## config.mk

```make
export PLATFORM = ihp-sg13g2
export DESIGN_NAME = port_arbiter
export DESIGN_NICKNAME = d
export VERILOG_FILES = /design/src/rtl/port_arbiter.sv
export SDC_FILE = /design/constraint.sdc
export NUM_CORES = 1
export LEC_CHECK = 0
export BUFFER_PORTS_ARGS = -buffer_cell sg13g2_buf_1
export CAP_MARGIN = 20
export CORE_MARGIN = 20
export CORE_UTILIZATION = 50
export DETAILED_ROUTE_END_ITERATION = 12
export PLACE_DENSITY = 0.72
export RECOVER_POWER = 25
export SETUP_SLACK_MARGIN = 0.05
export SYNTH_ARGS = -nofsm -noshare
export SYNTH_HDL_FRONTEND = slang
export SYNTH_SLANG_ARGS = --single-unit
```

## constraint.sdc

```tcl
create_clock -name clk -period 2.1 [get_ports clk]
set_input_delay 0.105 -clock clk [delete_from_list [all_inputs] [get_ports clk]]
set_output_delay 0.105 -clock clk [all_outputs]
set_load 0.01 [all_outputs]
```

## src/rtl/port_arbiter.sv

```systemverilog
// -----------------------------------------------------------------------------
// port_arbiter
//
// Routes packets from three non-show-ahead input FIFOs to three outputs.
// Each packet is a header word followed by N payload words. The header holds
// the destination output in bits [1:0] (0 = drop) and N in bits [LEN_W+1:2].
// The header is consumed here; only payload words are forwarded. Payload data
// is not stored: an external mux per output picks data_i using sel_o, and
// out_valid_o marks the cycles in which that data is a payload word.
//
// Every input runs its own small FSM (IDLE, HDR, REQ, XFER, DROP). Every
// output has an owner register and a round-robin pointer, so all three
// outputs can be busy at the same time.
//
// Ports
//   clk                 system clock, rising edge
//   reset               asynchronous reset, active low
//   empty1..3           input FIFO empty flags
//   data1..3   [31:0]   input FIFO read data, valid one cycle after rdreq
//   rdreq1..3           input FIFO pop requests
//   sel1..3    [1:0]    output mux select: 0 = idle word, i = input FIFO i
//   out_valid1..3       output carries a payload word this cycle
//   drop_cnt   [15:0]   packets dropped (destination 0), saturating
// -----------------------------------------------------------------------------
module port_arbiter #(
  parameter int LEN_W = 6
) (
  input  logic        clk,
  input  logic        reset,
  input  logic        empty1,
  input  logic        empty2,
  input  logic        empty3,
  input  logic [31:0] data1,
  input  logic [31:0] data2,
  input  logic [31:0] data3,
  output logic        rdreq1,
  output logic        rdreq2,
  output logic        rdreq3,
  output logic [1:0]  sel1,
  output logic [1:0]  sel2,
  output logic [1:0]  sel3,
  output logic        out_valid1,
  output logic        out_valid2,
  output logic        out_valid3,
  output logic [15:0] drop_cnt
);

  localparam int NP = 3;

  typedef enum logic [2:0] {
    S_IDLE,
    S_HDR,
    S_REQ,
    S_XFER,
    S_DROP
  } state_e;

  // Index 0..2 below stands for input/output 1..3; owner and pointer values
  // use the external numbering (0 = none, 1..3).
  logic             empty_w  [NP];
  logic [31:0]      data_w   [NP];

  state_e           state_q  [NP];
  state_e           state_d  [NP];
  logic [1:0]       dst_q    [NP];
  logic [1:0]       dst_d    [NP];
  logic [LEN_W-1:0] len_q    [NP];
  logic [LEN_W-1:0] len_d    [NP];
  logic [LEN_W-1:0] issued_q [NP];
  logic [LEN_W-1:0] issued_d [NP];
  logic             rd_req   [NP];
  logic             rd_q     [NP];
  logic             done     [NP];
  logic             drop_done[NP];
  logic             granted  [NP];

  logic [1:0]       owner_q  [NP];
  logic [1:0]       owner_d  [NP];
  logic [1:0]       ptr_q    [NP];
  logic [1:0]       ptr_d    [NP];
  logic [NP-1:0]    req_vec  [NP];
  logic [1:0]       winner   [NP];
  logic             ov       [NP];

  logic [15:0]      drop_cnt_q;
  logic [15:0]      drop_cnt_d;
  logic [16:0]      drop_sum;

  // Only header fields are decoded here; payload bits bypass the block.
  logic unused_data_bits;
  assign unused_data_bits = ^{data1[31:LEN_W+2], data2[31:LEN_W+2], data3[31:LEN_W+2]};

  assign empty_w[0] = empty1;
  assign empty_w[1] = empty2;
  assign empty_w[2] = empty3;
  assign data_w[0]  = data1;
  assign data_w[1]  = data2;
  assign data_w[2]  = data3;

  // First requester at or after ptr, scanning 1,2,3 with wrap; 0 if none.
  function automatic logic [1:0] rr_pick(input logic [NP-1:0] req, input logic [1:0] ptr);
    logic [1:0] pick;
    logic [1:0] cand;
    pick = 2'd0;
    cand = ptr;
    for (int k = 0; k < NP; k++) begin
      if (pick == 2'd0 && req[cand - 2'd1]) pick = cand;
      cand = (cand == 2'd3) ? 2'd1 : cand + 2'd1;
    end
    return pick;
  endfunction

  // Status derived from registers only, kept apart from the next-state logic
  // so no combinational block both feeds and reads another.
  always_comb begin
    for (int i = 0; i < NP; i++) begin
      // Last word is on data_i the cycle after its rdreq; that is the exit cycle.
      done[i] = (state_q[i] == S_XFER) && (issued_q[i] == len_q[i]);
    end
    for (int o = 0; o < NP; o++) begin
      req_vec[o] = '0;
      for (int i = 0; i < NP; i++) begin
        req_vec[o][i] = (state_q[i] == S_REQ) && (dst_q[i] == 2'(o + 1));
      end
    end
  end

  always_comb begin
    for (int o = 0; o < NP; o++) begin
      winner[o] = rr_pick(req_vec[o], ptr_q[o]);
    end
  end

  // A free output hands itself to its winner; the owner register is not free
  // again until the edge after release, so release and regrant never coincide.
  always_comb begin
    for (int i = 0; i < NP; i++) begin
      granted[i] = 1'b0;
      for (int o = 0; o < NP; o++) begin
        if (owner_q[o] == 2'd0 && winner[o] == 2'(i + 1)) granted[i] = 1'b1;
      end
    end
  end

  always_comb begin
    for (int o = 0; o < NP; o++) begin
      owner_d[o] = owner_q[o];
      ptr_d[o]   = ptr_q[o];
      if (owner_q[o] == 2'd0) begin
        if (winner[o] != 2'd0) begin
          owner_d[o] = winner[o];
          ptr_d[o]   = (winner[o] == 2'd3) ? 2'd1 : winner[o] + 2'd1;
        end
      end else begin
        for (int i = 0; i < NP; i++) begin
          if (owner_q[o] == 2'(i + 1) && done[i]) owner_d[o] = 2'd0;
        end
      end
    end
  end

  // Per-input packet FSM.
  always_comb begin
    for (int i = 0; i < NP; i++) begin
      // NOTE: every output of a combinational block gets a default before the
      // case, otherwise the paths that skip an assignment infer a latch.
      state_d[i]   = state_q[i];
      dst_d[i]     = dst_q[i];
      len_d[i]     = len_q[i];
      issued_d[i]  = issued_q[i];
      rd_req[i]    = 1'b0;
      drop_done[i] = 1'b0;
      case (state_q[i])
        S_IDLE: begin
          if (!empty_w[i]) begin
            rd_req[i]  = 1'b1;
            state_d[i] = S_HDR;
          end
        end
        S_HDR: begin
          dst_d[i]    = data_w[i][1:0];
          len_d[i]    = data_w[i][LEN_W+1:2];
          issued_d[i] = '0;
          if (data_w[i][1:0] == 2'd0) begin
            if (data_w[i][LEN_W+1:2] == '0) begin
              // Header-only drop: counted now, nothing more to pop.
              drop_done[i] = 1'b1;
              state_d[i]   = S_IDLE;
            end else begin
              state_d[i] = S_DROP;
            end
          end else if (data_w[i][LEN_W+1:2] == '0) begin
            state_d[i] = S_IDLE;
          end else begin
            state_d[i] = S_REQ;
          end
        end
        S_REQ: begin
          if (granted[i]) state_d[i] = S_XFER;
        end
        S_XFER, S_DROP: begin
          if (issued_q[i] == len_q[i]) begin
            state_d[i]   = S_IDLE;
            drop_done[i] = (state_q[i] == S_DROP);
          end else if (!empty_w[i]) begin
            // An empty FIFO simply stalls: counter and grant are held.
            rd_req[i]   = 1'b1;
            issued_d[i] = issued_q[i] + LEN_W'(1);
          end
        end
        default: state_d[i] = S_IDLE;
      endcase
    end
  end

  always_comb begin
    drop_sum = {1'b0, drop_cnt_q};
    for (int i = 0; i < NP; i++) begin
      drop_sum = drop_sum + 17'(drop_done[i]);
    end
    drop_cnt_d = drop_sum[16] ? 16'hFFFF : drop_sum[15:0];
  end

  // NOTE: state registers use non-blocking assignments so every flop samples
  // the values from before the edge, independent of statement order.
  always_ff @(posedge clk or negedge reset) begin
    if (!reset) begin
      for (int i = 0; i < NP; i++) begin
        state_q[i]  <= S_IDLE;
        dst_q[i]    <= 2'd0;
        len_q[i]    <= '0;
        issued_q[i] <= '0;
        rd_q[i]     <= 1'b0;
        owner_q[i]  <= 2'd0;
        ptr_q[i]    <= 2'd1;
      end
      drop_cnt_q <= '0;
    end else begin
      for (int i = 0; i < NP; i++) begin
        state_q[i]  <= state_d[i];
        dst_q[i]    <= dst_d[i];
        len_q[i]    <= len_d[i];
        issued_q[i] <= issued_d[i];
        rd_q[i]     <= rd_req[i];
        owner_q[i]  <= owner_d[i];
        ptr_q[i]    <= ptr_d[i];
      end
      drop_cnt_q <= drop_cnt_d;
    end
  end

  // The word on data_i is payload exactly when the owning input popped last
  // cycle; the owner is in XFER from grant to release, so header pops never
  // show up here.
  always_comb begin
    for (int o = 0; o < NP; o++) begin
      ov[o] = 1'b0;
      for (int i = 0; i < NP; i++) begin
        if (owner_q[o] == 2'(i + 1) && rd_q[i]) ov[o] = 1'b1;
      end
    end
  end

  // IDLE pops combinationally from !empty, so the pop requests are gated
  // with reset to keep them low while reset is held.
  assign rdreq1     = reset & rd_req[0];
  assign rdreq2     = reset & rd_req[1];
  assign rdreq3     = reset & rd_req[2];
  assign sel1       = owner_q[0];
  assign sel2       = owner_q[1];
  assign sel3       = owner_q[2];
  assign out_valid1 = ov[0];
  assign out_valid2 = ov[1];
  assign out_valid3 = ov[2];
  assign drop_cnt   = drop_cnt_q;

endmodule

```

==> results by group <==
Clock tree
  • CTS root buf: buf_4
  • # H-tree levels: 4
  • CTS Buf Count: 17
  • Clk slew on worst S/H paths: about 0.040 ns
  • Latest clock arrival within the worst-skew pair: 0.34 ns
  • Clock tree buffer depth: 2
  • Clock Sinks: 82
  • CTS tree: built

Synth
  • Synth cell types: 35
  • Seq/Total Area, Yosys: 44.32%
  • Synth Cell Area: 9065 um2
  • Synthesized instance count: 570
  • Post-Syn Area per Cell: 15.90 um2
  • Syn Nets: ~670
  • #FFs+latches synth: 82
  • Yosys warning count: 1

Floorplan
  • Die height: 174.6 um
  • N_taps: 0
  • Starting density of the core: 52.48%
  • Width of the die: 174.6 um
  • # rows: 34
  • Die area: 30,500 um2
  • Io pins: 129
  • Core area: 17,270 um2

Worst setup path
  • Crit path max fanout: 7
  • WS Path Type: in -> reg
  • CP required: 2.32 ns
  • Crit end category: flop
  • Type of origin of the critical path: input port
  • Critical Path AT: 2.04 ns

Finish
  • Antenna cell count: 0
  • Fin cells: 687
  • Commonest non-fill, non-tap cell in the layout: buf_1
  • Final Cell Area: 10,240 um2
  • Most frequent cells in the layout: 93 x buf_1, 82 x dfrbpq_1, 57 x nand2_1
  • Area delta synth->final: 13.01%
  • Final net count: roughly 780
  • Ratio of cells with drive above 1 in the final layout: a little under 5%
  • Fillers: 948

Job
  • Maximum capacitance violations: 0

Power and ir drop
  • Leak Pwr: 488.5 nW
  • Pwr dens: 563.7 nW/um2
  • Total power: 0.005775 W
  • Max IR drop VDD: 10,660 uV

Timing
  • Slew Viols, Final: 0
  • Slew Limit Headroom: 83.07%
  • Fin. Hold Viols: 0
  • Period utilization: 86.45%
  • Clock skew: 0.005151 ns
  • Final setup TNS: 0 ns
  • Fin crit period: 1.815 ns
  • Worst-Margin Slew: between 0.4 and 0.5 ns
  • Max-fanout violation count: 1
  • Max Freq: around 550 MHz
  • Final worst slack: 0.2846 ns
  • Setup Viol. Count Final: 0
  • RSZ-0062 raised after global routing: false

Route
  • DR top layer: Metal5
  • Antenna-violating nets left: 0
  • Pre-antenna DRT Iters: 4
  • Vias: roughly 4,300
  • Metal3 wire len: ~6.8 mm
  • Final wirelength: 16.25 mm
  • DR vias/cell: around 6.2
  • Metal4 wire len: ~480 um
  • DRT iter0 DRCs: 197
  • WL/cell: 23.66 um
  • Remaining DRCs: 0
  • Metal2 WL: 8.908 mm

Global route
  • Largest net degree at the start of global routing: 17
  • Global-route wire length before repair: 26.11 mm
  • Global route total overflow: 0
  • Vias in the first global route: roughly 4,300
  • Initial antenna violation count: 0
  • GRT Util Overall: 7.299%

Run status
  • Failing checks: fanout limit
  • Status: finished, violations left

Hold path
  • Hold Path Class: in -> async

Placed design
  • Routability cong.: 0.5068
  • Cell count after placement: 627
  • Area post-placement: 9315 um2
  • Pre-CTS WS: slightly above 0.2 ns
  • Port Buffers: 56
  • DP HPWL: approximately 12 mm
-- logic make-up after synthesis --
family	synth area share, %
compound gates	13.43
simple gates	23.80
xor+xnor	5.124
buf+inv	6.526
flops	44.32
mux	6.806
-- power breakdown --
group,internal (W),total (W),switching [W]
combinational,0.000748,0.00165,0.000903
clock,0.000594,0.00102,0.000421
sequential,0.00282,0.00311,0.000287
total,0.00416,0.00577,0.00161
-- worst paths after layout --
path	from	endpoint	slack (ns)	cells past startpoint
max reg2reg	issued_q[7]	drop_cnt[14]	0.29	9
min in group clk	empty2	rd_q[1]	0.31	3
min	reset	drop_cnt[9]	0.11	1
max	data2[4]	drop_cnt[14]	0.28	11
max in group asynchronous	reset	ptr_q[2]	1.46	3
min reg2reg	ptr_q[2]	ptr_q[2]	0.32	2
-- layout make-up --
cell class | count | area (um2) | area share (%)
sequential | 82 | 4017 | 39.21
multi-input combinational | 422 | 4456 | 43.50
timing repair buffer | 122 | 1139 | 11.12
clock buffer | 17 | 391.9 | 3.826
inverter | 30 | 163.3 | 1.594
clock inverter | 14 | 76.20 | 0.7439
-- sequential cells by signal (all words and copies together), names as in the netlist --
register  cells
dst_q         6
issued_q     18
drop_cnt     16
len_q        18
sel3          2
rd_q          3
sel1          2
sel2          2
ptr_q         6
state_q       9
-- what timing repair did --
action,4_1_cts,5_1_grt
hold endpoints to repair,27,0
setup endpoints to repair,0,1
setup buffers,0,2
gates resized for setup,0,0
hold buffers,27,0
-- worst max-delay path: stages --
cell,delay [ns]
dlygate4sd3_1,0.36
buf_1,0.08
or4_1,0.21
nor3_1,0.23
a22oi_1,0.12
buf_4,0.11
o21ai_1,0.15
nand3_1,0.14
buf_1,0.20
a21oi_1,0.15
mux2_1,0.18
-- routing by layer --
layer | global-route usage (%) | up-vias
Metal1 | - | 2284
Metal2 | 19.12 | 1912
Metal3 | 10.95 | 82
Metal4 | 0.1032 | 4
Metal5 | 0 | -
-- per-stage QoR --
| step | utilization, % | hold slack [ns] |
|---|---|---|
| 5_1_grt | 59.31 | 0.09728 |
| 4_1_cts | 59.19 | 0.09404 |
| 3_5_place_dp | 53.93 | 0.3038 |
| 3_3_place_gp | 53.93 | 0.2986 |
| 6_report | 59.31 | 0.1098 |
| 2_1_floorplan | - | 0.1683 |
-- synthesized netlist by cell type --
cell type,count,area (um2)
a21o_1,7,88.91
a21oi_1,42,381.0
a21oi_2,9,130.6
a221oi_1,5,72.58
a22oi_1,15,162.7
and2_1,7,63.50
and3_1,4,50.80
and4_1,4,58.06
buf_1,19,137.9
buf_16,2,90.72
buf_2,5,45.36
buf_4,9,130.6
buf_8,1,23.59
dfrbpq_1,82,4017
inv_1,30,163.3
mux2_1,34,616.9
nand2_1,57,413.7
nand2_2,1,10.89
nand2b_1,19,172.4
nand3_1,20,181.4
nand3b_1,4,50.80
nand4_1,9,97.98
nor2_1,47,341.1
nor2b_1,6,54.43
nor2b_2,1,12.70
nor3_1,11,99.79
nor4_1,18,196.0
nor4_2,2,43.55
o21ai_1,42,381.0
or2_1,10,90.72
or3_1,7,88.91
or3_2,2,29.03
or4_1,7,101.6
xnor2_1,6,87.09
xor2_1,26,377.4
(Power assumes the default switching activity.)
